[config.mk]
export PLATFORM = asap7
export DESIGN_NAME = ram_tdp_param
export DESIGN_NICKNAME = d
export VERILOG_FILES = /design/src/rtl/ram_tdp_param.sv
export SDC_FILE = /design/constraint.sdc
export NUM_CORES = 1
export LEC_CHECK = 0
export BUFFER_PORTS_ARGS = -buffer_cell BUFx2_ASAP7_75t_R
export CAP_MARGIN = 20
export CORE_ASPECT_RATIO = 0.9
export CORE_UTILIZATION = 60
export CORNER = TC
export DETAILED_ROUTE_END_ITERATION = 6
export GPL_TIMING_DRIVEN = 1
export PLACE_DENSITY = 0.78
export SYNTH_ARGS = -nofsm -noshare
export SYNTH_HDL_FRONTEND = slang
export SYNTH_SLANG_ARGS = --single-unit
[constraint.sdc]
# times in ps, capacitances in fF
create_clock -name clk -period 745 [get_ports clk]
set_input_delay 37.25 -clock clk [delete_from_list [all_inputs] [get_ports clk]]
set_output_delay 37.25 -clock clk [all_outputs]
set_load 1 [all_outputs]
[src/rtl/ram_tdp_param.sv]
// True dual-port synchronous RAM: per-port enables with valid strobes, selectable
// same-port read-during-write, optional output register, collision flag and a clear sweep after reset.
module ram_tdp_param #(
  parameter int              DW        = 8,
  parameter int              AW        = 6,
  parameter int              RDW_MODE  = 0,
  parameter int              OUT_REG   = 0,
  parameter logic [DW-1:0]   CLEAR_VAL = '0
) (
  input  logic          clk,
  input  logic          rst,
  output logic          busy,
  input  logic          en_a,
  input  logic          we_a,
  input  logic [AW-1:0] add_a,
  input  logic [DW-1:0] d_a,
  output logic [DW-1:0] q_a,
  output logic          valid_a,
  input  logic          en_b,
  input  logic          we_b,
  input  logic [AW-1:0] add_b,
  input  logic [DW-1:0] d_b,
  output logic [DW-1:0] q_b,
  output logic          valid_b,
  output logic          collision
);

  localparam int DEPTH = 2 ** AW;

  typedef enum logic {
    CLEAR,
    READY
  } state_t;

  state_t        state;
  logic [AW-1:0] clr_ptr;
  logic [DW-1:0] mem [DEPTH];

  logic          acc_a, acc_b, wr_a, wr_b;
  logic [DW-1:0] r_a, r_b;
  logic          rv_a, rv_b;

  assign busy  = (state == CLEAR);
  assign acc_a = !rst && (state == READY) && en_a;
  assign acc_b = !rst && (state == READY) && en_b;
  assign wr_a  = acc_a && we_a;
  assign wr_b  = acc_b && we_b;

  // Sweep one word per cycle; the last word's write edge also enters READY.
  always_ff @(posedge clk) begin
    if (rst) begin
      state   <= CLEAR;
      clr_ptr <= '0;
    end else if (state == CLEAR) begin
      clr_ptr <= clr_ptr + 1'b1;
      if (&clr_ptr) state <= READY;
    end
  end

  // NOTE: the storage array has no reset; the clear sweep initialises it, so it still maps onto block RAM.
  always_ff @(posedge clk) begin
    if (!rst && state == CLEAR) mem[clr_ptr] <= CLEAR_VAL;
    if (wr_b) mem[add_b] <= d_b;
    // NOTE: with non-blocking writes the later assignment wins, which gives port A priority on a tie.
    if (wr_a) mem[add_a] <= d_a;
  end

  // First read stage; reads see pre-edge contents, so cross-port readers always get old data.
  always_ff @(posedge clk) begin
    if (rst) begin
      r_a       <= '0;
      r_b       <= '0;
      rv_a      <= 1'b0;
      rv_b      <= 1'b0;
      collision <= 1'b0;
    end else begin
      rv_a      <= acc_a;
      rv_b      <= acc_b;
      collision <= wr_a && wr_b && (add_a == add_b);
      if (acc_a) r_a <= (we_a && RDW_MODE == 0) ? d_a : mem[add_a];
      if (acc_b) r_b <= (we_b && RDW_MODE == 0) ? d_b : mem[add_b];
    end
  end

  if (OUT_REG != 0) begin : g_out_reg
    always_ff @(posedge clk) begin
      if (rst) begin
        q_a     <= '0;
        q_b     <= '0;
        valid_a <= 1'b0;
        valid_b <= 1'b0;
      end else begin
        valid_a <= rv_a;
        valid_b <= rv_b;
        if (rv_a) q_a <= r_a;
        if (rv_b) q_b <= r_b;
      end
    end
  end else begin : g_no_out_reg
    assign q_a     = r_a;
    assign q_b     = r_b;
    assign valid_a = rv_a;
    assign valid_b = rv_b;
  end

endmodule
==> results of run 1 <==
-- cells in the final DEF (no fill, tap or decap), types with 56 or more instances in the layout --
cell type	instances
DFFHQNx1	538
AO221x1	161
NOR2x1	585
BUFx3	72
AND4x1	56
AO21x1	420
OA211x2	629
OR3x1	148
BUFx2	77
OA21x2	188
NAND2x1	470
AND2x2	142
AOI21x1	204
INVx1	253
-- metrics by stage --
| stage | util | setup WS (ps) | instances |
|---|---|---|---|
| 3_3_place_gp | 0.5831 | 198.1 | 4568 |
| 6_report | 0.6005 | 189.4 | 4645 |
| 4_1_cts | 0.6005 | 225.8 | 4645 |
| 2_1_floorplan | - | 374.5 | 4674 |
| 3_5_place_dp | 0.5831 | 195.2 | 4568 |
| 5_1_grt | 0.6005 | 189.5 | 4645 |
-- cell type report --
class / count / area share
multi-input cells: 3372 / 0.6310
flip-flops and latches: 538 / 0.2846
clock buffers: 50 / 0.02518
repair buffers: 152 / 0.02325
inverters: 262 / 0.02103
well taps: 266 / 0.01407
clock inverters: 5 / 0.0008728
-- metal layers --
layer,GRT usage,vias up
M1,-,16141
M2,0.4847,25399
M3,0.3675,6633
M4,0.1372,777
M5,0.04854,111
M6,0.008721,14
M7,0.002830,-
-- report_power, final --
group          internal (mW)  switching, mW  total [mW]
Sequential             0.912         0.0422       0.954
Combinational          0.174          0.208       0.382
Clock                  0.398          0.329       0.727
Total                   1.48          0.578        2.06
-- flip-flops by register name (all words and copies together) (netlist names) --
name	flops
clr_ptr	6
collision	1
mem	512
q_a	8
q_b	8
state	1
valid_a	1
valid_b	1
-- kinds of logic (layout without fill, tap and decap cells) --
| group | after synthesis | count (layout) | synth area share |
|---|---|---|---|
| buffers and inverters | 764 | 469 | 0.09440 |
| AO/OA/AOI/OAI | 1819 | 1819 | 0.3743 |
| XOR/XNOR | 15 | 15 | 0.004316 |
| AND/OR/NAND/NOR | 1538 | 1538 | 0.2455 |
| flip-flops | 538 | 538 | 0.2815 |
-- worst min-delay path by stage --
stage              to  slack [ps]  cells past startpoint
2_1_floorplan  q_a[0]          51                      1
3_3_place_gp   q_a[0]          64                      1
3_5_place_dp   q_a[0]          65                      1
4_1_cts        q_a[4]           4                      5
5_1_grt        q_a[4]           4                      5
6_report       q_a[4]           7                      5
-- worst max-delay path, delay by kind of cell (launching register included) --
kind | cells | cell delay (ps)
DFF | 1 | 99
AOI/OAI and AO/OA | 4 | 175
and+or+nand+nor | 3 | 220
-- repair_timing --
item / in CTS / in global routing
endpoints found under the hold margin: 64 / 0
hold buffers: 22 / 0
endpoints found under the setup margin: 0 / 0
==> impl_results.md, run 1 <==
- WL/cell: 4.202 um
- Cts bufs inserted: 30
- M4 routed WL: 4736 um
- Flop2flop setup slack: 189 ps
- Rel. slew slack: -0.08938
- Most common cell in the netlist: OA211x2
- Kind of start point of the critical path: register
- Synth Cell Area: 557.4 um2
- Antenna-violating nets left: 0
- Period utilization: 0.7458
- Setup TNS: 0 ps
- PD cells: 3742 mW/mm2
- Worst-path fanout max: 41
- # fillers: 4881
- CTS tree: done
- Post-CTS setup buffers: 0
- Crit-path cells: NOR2x2 -> AO21x1 -> AOI211x1 -> AND2x2 -> NAND2x1 -> OA211x2 -> AOI21x1
- Hold_ws: 6.703 ps
- Reg clk slew, reported paths: 20 ps
- Clock Root Buffer: BUFx8
- Crit path capture type: register
- First-pass GRT wire length: 26640 um
- Synthesis Warnings: 1
- Peak VDD IR: 3.729 mV
- Starting Density: 0.6072
- Drt first-iter violations: 2161
- Hpwl dp: 12430 um
- Post-cts sizing count: 0
- Reg2reg path depth: 7
- Commonest cells post-synth: 629 x OA211x2, 585 x NOR2x1, 538 x DFFHQNx1
- Die area: 0.001055 mm2
- Least-Margin Pin Slew: 348.6 ps
- Post-Syn Nets: 4708
- Placed cell area: 535.3 um2
- Register area: 156.9 um2
- Row cnt: 106
- Netlist cell types: 41
- Area of the multi-input gates: 347.9 um2
- Overflow after GRT: 0
- Unrepaired setup endpoints after global routing: no
- Hold WC Path Type: in2reg
- Top sig layer: M7
- I/O Pins: 54
- Top FF cell, synth: DFFHQNx1
- Die Span X: 34.13 um
- Synthesized flop and latch total: 538
- Die Y: 30.91 um
- Pin count of the biggest net entering global routing: 114
- Cell count after synthesis: 4674
- H-tree Lvls: 1
- Reg2reg start: state
- Worst hold start: en_a
- Max frequency: 1800 MHz
- Core box area: 918.0 um2
- Setup CP Type: reg2reg
- Asr flop ratio synth: 0
- Failing checks: max-slew violations
- Vias: 49075
- Share of cells above drive strength 1: 0.3030
- Sequential area share after synthesis: 0.2815
- Count of final max-slew check failures: 41
- Layout Cell Area excl Fill: 551.3 um2
- P_leak: 518.6 nW
- Vias in the first global route: 38903
- Worst setup path start: state
- Crit-path max cell delay: 99 ps
- CP endpoint: mem[19][1]
- RR Endpoint: mem[19][1]
- Post-synth top area share: 0.2815
- Drt via density: 10.57
- CP max-delay cell: DFFHQNx1
- Clock latency at the later pin of the worst-skew pair: 113 ps
- DRT Pass-1 Iters: 7
- Final setup vio count: 0
- Max Root-Sink Buffers: 3
- GP Congestion: 0.6894
- WL M2: 5601 um
- Synth-to-Final Area Change: -1.094%
- Hold Fails Final Rpt: 0
- Total Power: 2.063 mW
- Avg Cell Area, Syn: 0.1193 um2
- Buffers on Ports: 53
- M3 wire len: 8206 um
- Synth top area cells: DFFHQNx1 28%, OA211x2 13%, NOR2x1 9.2%
- Antenna Cells: 0
- Gr usage total: 0.2107
- Max cap viols: 0
- # clock sinks: 538
- Run status: complete, but fails checks
- Req. time, crit path: 827 ps
- Final wirelength: 19520 um
- Data arrival time of the critical path: 638 ps
- Min Tclk post-route: 555.7 ps
- Nets: 4390
- Cell taking the most area after synthesis: DFFHQNx1
- Final worst clock skew: 14.81 ps
- DR DRC count: 0
Note: power is estimated with default switching activity, not from simulation.
==> run 2: changes to the inputs <==
--- a/config.mk
+++ b/config.mk
@@ -5,6 +5,7 @@
 export SDC_FILE = /design/constraint.sdc
 export NUM_CORES = 1
 export LEC_CHECK = 0
+export ABC_AREA = 1
 export BUFFER_PORTS_ARGS = -buffer_cell BUFx2_ASAP7_75t_R
 export CAP_MARGIN = 20
 export CORE_ASPECT_RATIO = 0.9
==> constraint.sdc (replaced) <==
# times in ps, capacitances in fF
create_clock -name clk -period 570 [get_ports clk]
set_input_delay 28.5 -clock clk [delete_from_list [all_inputs] [get_ports clk]]
set_output_delay 28.5 -clock clk [all_outputs]
set_load 1 [all_outputs]
==> run 2 against run 1 <==
  * The flow still finishes with violations (max-slew violations)
  * Clock power grew 33%
  * Worst hold slack gained 0.80 ps
  * Cell count grew 22%
  * Sequential cell count is the same
  * Synthesized cell count grew 21%
  * Maximum frequency shrank 0.76%
  * Non-clock buffer count grew 61
  * Combinational power grew 12%
  * Via count grew 1.6%
  * First-iteration DRC count shrank 55%
  * Sequential power grew 27%
  * Area after synthesis grew 14%
  * Critical endpoint is now mem[18][0]
==> impl_results.md, run 2 <==
- Run status: complete, but fails checks
- Failing checks: max-slew violations
- Req. time, crit path: 659 ps (-169 ps)
- Max Root-Sink Buffers: 3 (unchanged)
- Asr flop ratio synth: 0 (unchanged)
- Final worst clock skew: 10.42 ps (-4.394 ps)
- Hold Fails Final Rpt: 0 (unchanged)
- Synth Cell Area: 635.3 um2 (+14%)
- Netlist cell types: 39 (-4.9%)
- Antenna Cells: 0 (unchanged)
- Placed cells: 5613 (+23%)
- Avg Cell Area, Syn: 0.1121 um2 (-6.0%)
- Rel. slew slack: -0.04491 (+0.04447)
- Final setup vio count: 0 (unchanged)
- P_leak: 634.3 nW (+22%)
- Kind of start point of the critical path: register
- Die Y: 32.87 um (+6.3%)
- Antenna-violating nets left: 0 (unchanged)
- Biggest regs: mem (512), q_a (8), q_b (8)
- WL/cell: 3.190 um (-24%)
- Worst-path fanout max: 22 (-46%)
- CP bufs+invs: 3 (+3)
- PD cells: 4110 mW/mm2 (+9.9%)
- Drt via density: 8.766 (-17%)
- Post-synth top area share: 0.2469 (-0.03453)
- Cell taking the most area after synthesis: DFFHQNx1
- Post-layout util: 0.6026 (+0.002103)
- Hpwl dp: 11650 um (-6.3%)
- Min Tclk post-route: 559.9 ps (+4.255 ps)
- H-tree Lvls: 2 (+1)
- Commonest cells post-synth: 862 x NAND2x1, 779 x OAI21x1, 739 x NOR2x1
- Sequential area share after synthesis: 0.2469 (-0.03453)
- Crit path max-delay family: simple AND/OR/NAND/NOR gates
- CP most frequent cell: INVx2
- Synthesized flop and latch total: 538 (unchanged)
- Nets: 5414 (+23%)
- Starting Density: 0.6029 (-0.004260)
- Clock Root Buffer: BUFx8
- Final wirelength: 18150 um (-7.0%)
- Max FFs per register: 512 (unchanged)
- Die Span X: 36.30 um (+6.4%)
- Synth top area cells: DFFHQNx1 25%, OAI21x1 14%, NAND2x1 12%
- Max frequency: 1786 MHz (-0.76%)
- Crit-path cells: NOR2x2 -> NAND3x2 -> INVx2 -> AND2x2 -> INVx2 -> BUFx3 -> NOR2x1 -> AO21x1 -> NAND2x1 -> OAI21x1
- Most common cell in the netlist: NAND2x1
- Top FF cell, synth: DFFHQNx1
- GP Congestion: 0.6721 (-2.5%)
- Least-Margin Pin Slew: 334.4 ps (-14.23 ps)
- Most frequent cells in the layout: 862 x NAND2x1, 779 x OAI21x1, 739 x NOR2x1
- CP max-delay cell: AND2x2
- Hold_ws: 7.500 ps (+0.7975 ps)
- Post-CTS setup buffers: 0 (unchanged)
- Cts bufs inserted: 34 (+13%)
- # clock sinks: 538 (unchanged)
- Synthesis Warnings: 1 (unchanged)
- DR DRC count: 0 (unchanged)
- Crit path capture type: register
- Share of cells above drive strength 1: 0.1789 (-0.1241)
- Reg clk slew, reported paths: 17 ps (-3 ps)
- Most flops, register: mem
- Max cap viols: 0 (unchanged)
- First-pass GRT wire length: 25970 um (-2.5%)
- I/O Pins: 54 (unchanged)
- Hold WC Path Type: in2reg
- Setup CP Type: reg2reg
- Setup TNS: 0 ps (unchanged)
- Die area: 0.001193 mm2 (+13%)
- M4 routed WL: 3663 um (-23%)
- # fillers: 5570 (+14%)
- Overflow after GRT: 0 (unchanged)
- CTS tree: done
- Most common cell after layout, fill and taps aside: NAND2x1
- Pin count of the biggest net entering global routing: 115 (+0.88%)
- Hold buffers post-CTS: 13 (-41%)
- Buffers on Ports: 53 (unchanged)
- WL M2: 5744 um (+2.6%)
- Crit-path max cell delay: 79 ps (-21 ps)
- Post-cts sizing count: 0 (unchanged)
- Clock latency at the later pin of the worst-skew pair: 103 ps (-11 ps)
- Vias in the first global route: 41830 (+7.5%)
- Final Non-Filler Cells: 5690 (+22%)
- Post-Syn Nets: 5702 (+21%)
- Count of final max-slew check failures: 24 (-41%)
- M3 wire len: 8293 um (+1.1%)
- Vias: 49880 (+1.6%)
- Gr usage total: 0.1785 (-0.03218)
- Peak VDD IR: 2.403 mV (-36%)
- Core box area: 0.001054 mm2 (+15%)
- DRT Pass-1 Iters: 5 (-2)
- Synth-to-Final Area Change: -0.04580%
- Unrepaired setup endpoints after global routing: no
- Cell count after synthesis: 5668 (+21%)
- Drt first-iter violations: 966 (-55%)
- Data arrival time of the critical path: 648 ps (+10 ps)
- Period utilization: 0.9823 (+0.2365)
- Row cnt: 114 (+7.5%)
## run 2: cell types whose count changed in the layout (fill, tap and decap cells not counted), sizes merged, moves of 161 or more
cell,change
OAI21,+760
OA211,-629
NAND2,+401
OA21,+285
AO21,+174
AO221,-161
## run 2: kinds of logic (layout without fill, tap and decap cells)
logic type	Yosys count	in the layout	share of synthesized area
AO/OA/AOI/OAI	2232	2232	0.3800
AND/OR/NAND/NOR	1949	1949	0.2729
buffers and inverters	947	683	0.09960
XOR/XNOR	2	2	0.0005049
flip-flops	538	538	0.2469
## run 2: power by group
group	leakage [nW]	switching (mW)	internal, mW
registers	116	0.0400	1.17
clock network	22.6	0.435	0.532
logic	495	0.282	0.146
total	634	0.757	1.85
## run 2: through the flow
| step | worst slack [ps] | total power [mW] | instance area, um2 |
|---|---|---|---|
| floorplan | 180.7 | 1.592 | 635.3 |
| global placement | 47.51 | 1.662 | 617.1 |
| detailed placement | 37.08 | 1.667 | 618.6 |
| CTS | 28.97 | 2.589 | 634.3 |
| global route | 7.912 | 2.641 | 635.0 |
| finish | 10.09 | 2.610 | 635.0 |
## run 2: worst paths after layout
path | startpoint | end | slack, ps | cells after the start
worst min-delay path | d_a[4] | mem[40][4] | 8 | 4
worst min register to register | mem[27][4] | mem[27][4] | 52 | 1
worst max register to register | state | mem[18][0] | 10 | 10
worst max-delay path | state | mem[18][0] | 10 | 10
## run 2: worst min-delay path: cells and delay by family
kind                   cells  cell delay (ps)
buffers and inverters      2               46
AOI/OAI and AO/OA          2               43
## run 2: metal layers
layer	track usage	share of wire	vias up
M7	0.001585	0.00094	-
M6	0	0.00094	4
M5	0.02638	0.023	22
M4	0.08323	0.20	387
M3	0.3453	0.46	4639
M2	0.4178	0.32	26808
M1	-	-	18020
## run 2: layout make-up
cell class                      instances  area [um2]  area share
Inverter                              410       18.65     0.02937
Sequential cell                       538       156.9      0.2470
Clock buffer                           59       14.65     0.02307
Timing Repair Buffer                  213       21.24     0.03345
Multi-Input combinational cell       4183       415.2      0.6538
Clock inverter                          1      0.1021   0.0001607
Tap cell                              286       8.340     0.01313
==> run 3: changes to the inputs <==
--- a/config.mk
+++ b/config.mk
@@ -14,6 +14,7 @@
 export DETAILED_ROUTE_END_ITERATION = 6
 export GPL_TIMING_DRIVEN = 1
 export PLACE_DENSITY = 0.78
+export REMOVE_ABC_BUFFERS = 1
 export SYNTH_ARGS = -nofsm -noshare
 export SYNTH_HDL_FRONTEND = slang
 export SYNTH_SLANG_ARGS = --single-unit
==> run 3 against run 2 <==
  * The flow now finishes without violations
  * Clock skew increased by 3.0 ps
  * Count of clock-buffer cells in the layout decreased by 9
  * Die area unchanged
  * Worst hold slack got worse by 0.93 ps
  * Critical path type unchanged
  * Critical endpoint is now mem[52][6]
  * Largest cell class unchanged
  * Largest power group unchanged
==> impl_results.md, run 3 (synthesis results as in run 2) <==
- Total Power: 2.573 mW (-1.4%)
- # fillers: 5678 (+1.9%)
- Final wirelength: 18460 um (+1.7%)
- Starting Density: 0.6029 (unchanged)
- Peak VDD IR: 3.743 mV (+56%)
- Crit path capture type: register
- Setup CP Type: reg2reg
- Clock Root Buffer: BUFx8
- Run status: finished, final reports clean
- Antenna-violating nets left: 0 (unchanged)
- Nets: 5436 (+0.41%)
- Most frequent cells in the layout: 862 x NAND2x1, 779 x OAI21x1, 739 x NOR2x1
- Vias: 50055 (+0.35%)
- First-pass GRT wire length: 26270 um (+1.1%)
- Antenna Cells: 0 (unchanged)
- Pin count of the biggest net entering global routing: 111 (-3.5%)
- Hpwl dp: 12030 um (+3.2%)
- Max cap viols: 0 (unchanged)
- # clock sinks: 538 (unchanged)
- Hold WC Path Type: in2reg
- Max FFs per register: 512 (unchanged)
- Sequential share of power: 0.471 (+0.006)
- GP Congestion: 0.6363 (-5.3%)
- Die area: 0.001193 mm2 (unchanged)
- Layout Cell Area excl Fill: 636.5 um2 (+0.23%)
- Req. time, crit path: 669 ps (+10 ps)
- Unrepaired setup endpoints after global routing: no
- WL/cell: 3.233 um (+1.3%)
- Sw Ratio: 0.2939 (+0.003890)
- Data arrival time of the critical path: 656 ps (+8 ps)
- Max frequency: 1794 MHz (+0.43%)
- Setup TNS: 0 ps (unchanged)
- P_leak: 636.5 nW (+0.35%)
- Die Y: 32.87 um (unchanged)
- Final worst clock skew: 13.39 ps (+2.974 ps)
- Kind of start point of the critical path: register
- M4 routed WL: 3583 um (-2.2%)
- Final setup vio count: 0 (unchanged)
- I/O Pins: 54 (unchanged)
- Count of final max-slew check failures: 0 (-100%)
- Hold Fails Final Rpt: 0 (unchanged)
- M3 wire len: 8512 um (+2.6%)
- Period utilization: 0.9781 (-0.004220)
- Rel. slew slack: 0.03025 (+0.07516)
- CTS tree: done
- Internal power: 1.816 mW (-2.0%)
- H-tree Lvls: 1 (-1)
- Most flops, register: mem
- Buffers on Ports: 53 (unchanged)
- PD cells: 4042 mW/mm2 (-1.7%)
- WL M2: 5677 um (-1.2%)
- Least-Margin Pin Slew: 310.3 ps (-24.05 ps)
- Min Tclk post-route: 557.5 ps (-2.405 ps)
- Most common cell after layout, fill and taps aside: NAND2x1
- Gr usage total: 0.1803 (+0.001783)
- Core box area: 0.001054 mm2 (unchanged)
- Drt via density: 8.765 (about the same)
- Row cnt: 114 (unchanged)
- Drt first-iter violations: 1067 (+10%)
- DR DRC count: 0 (unchanged)
- Worst-path fanout max: 23 (+4.5%)
- Placed cell area: 618.6 um2 (about the same)
- Biggest regs: mem (512), q_a (8), q_b (8)
- Overflow after GRT: 0 (unchanged)
- Vias in the first global route: 42379 (+1.3%)
- Cts bufs inserted: 31 (-8.8%)
- Max Root-Sink Buffers: 3 (unchanged)
- Comb power frac: 0.168 (+0.004)
- DRT Pass-1 Iters: 5 (unchanged)
- Reg clk slew, reported paths: 18 ps (about the same)
- Synth-to-Final Area Change: 0.1791%
- Clock latency at the later pin of the worst-skew pair: 112 ps (+10 ps)
- Switching power: 0.7562 mW (-0.11%)
- Clock power frac: 0.361 (-0.010)
- Share of cells above drive strength 1: 0.1823 (+0.003363)
- Die Span X: 36.30 um (unchanged)
run 3: cell types whose count changed in the layout (fill, tap and decap cells not counted), sizes merged:
cell  before  now
INV      411  416
BUF      272  288
run 3: critical path, stage by stage, from the launching register on:
cell	delay (ps)
DFFHQNx1	79
NOR2x2	28
BUFx3	34
NAND2x2	39
NOR2x2	35
AND3x1	28
BUFx3	41
NAND2x1	86
OAI21x1	103
NAND2x1	38
OAI21x1	17
run 3: power groups by stage:
stage	logic, mW	registers, mW	clock network, mW
2_1_floorplan	0.315	1.25	0
4_1_cts	0.420	1.21	0.920
5_1_grt	0.442	1.21	0.951
6_report	0.433	1.21	0.929
3_5_place_dp	0.418	1.25	0
3_3_place_gp	0.415	1.25	0
run 3: per-stage QoR:
step                setup WS (ps)  cells  hold slack [ps]  utilization
detailed placement          35.81   5620            51.99       0.5870
global placement            44.39   5615            51.64       0.5862
global route                2.591   5711            1.854       0.6040
CTS                         24.89   5698            1.553       0.6017
finish                      12.50   5711            6.575       0.6040
floorplan                  -882.0   5131            23.21            -
run 3: timing repair:
item | in CTS | in global routing
setup buffers | 0 | 3
hold endpoints to repair | 30 | 0
hold buffers | 22 | 0
gates resized for setup | 0 | 1
endpoints found under the setup margin | 0 | 2
run 3: final cells by class:
cell class / count / area [um2] / area share
timing repair buffer: 238 / 23.53 / 0.03697
inverter: 410 / 18.65 / 0.02930
sequential: 538 / 156.9 / 0.2465
multi-input combinational: 4183 / 415.2 / 0.6523
clock inverter: 6 / 0.4666 / 0.0007331
clock buffer: 50 / 13.41 / 0.02108
tap: 286 / 8.340 / 0.01310
run 3: worst paths after layout:
kind                            slack, ps       from  cells after the start          to
worst max-delay path                   12      state                     10  mem[52][6]
worst min register to register         52  mem[2][6]                      1   mem[2][6]
worst min-delay path                    7       en_a                      6      q_a[5]
worst max register to register         12      state                     10  mem[52][6]
run 3: per-layer routing:
metal / share of wire / GRT usage / up-vias
M3: 0.46 / 0.3521 / 4672
M6: 0.0036 / 0.002997 / 6
M7: 0.00060 / 0.0009791 / -
M1: - / - / 18063
M5: 0.033 / 0.03650 / 38
M2: 0.31 / 0.4136 / 26793
M4: 0.19 / 0.07781 / 483
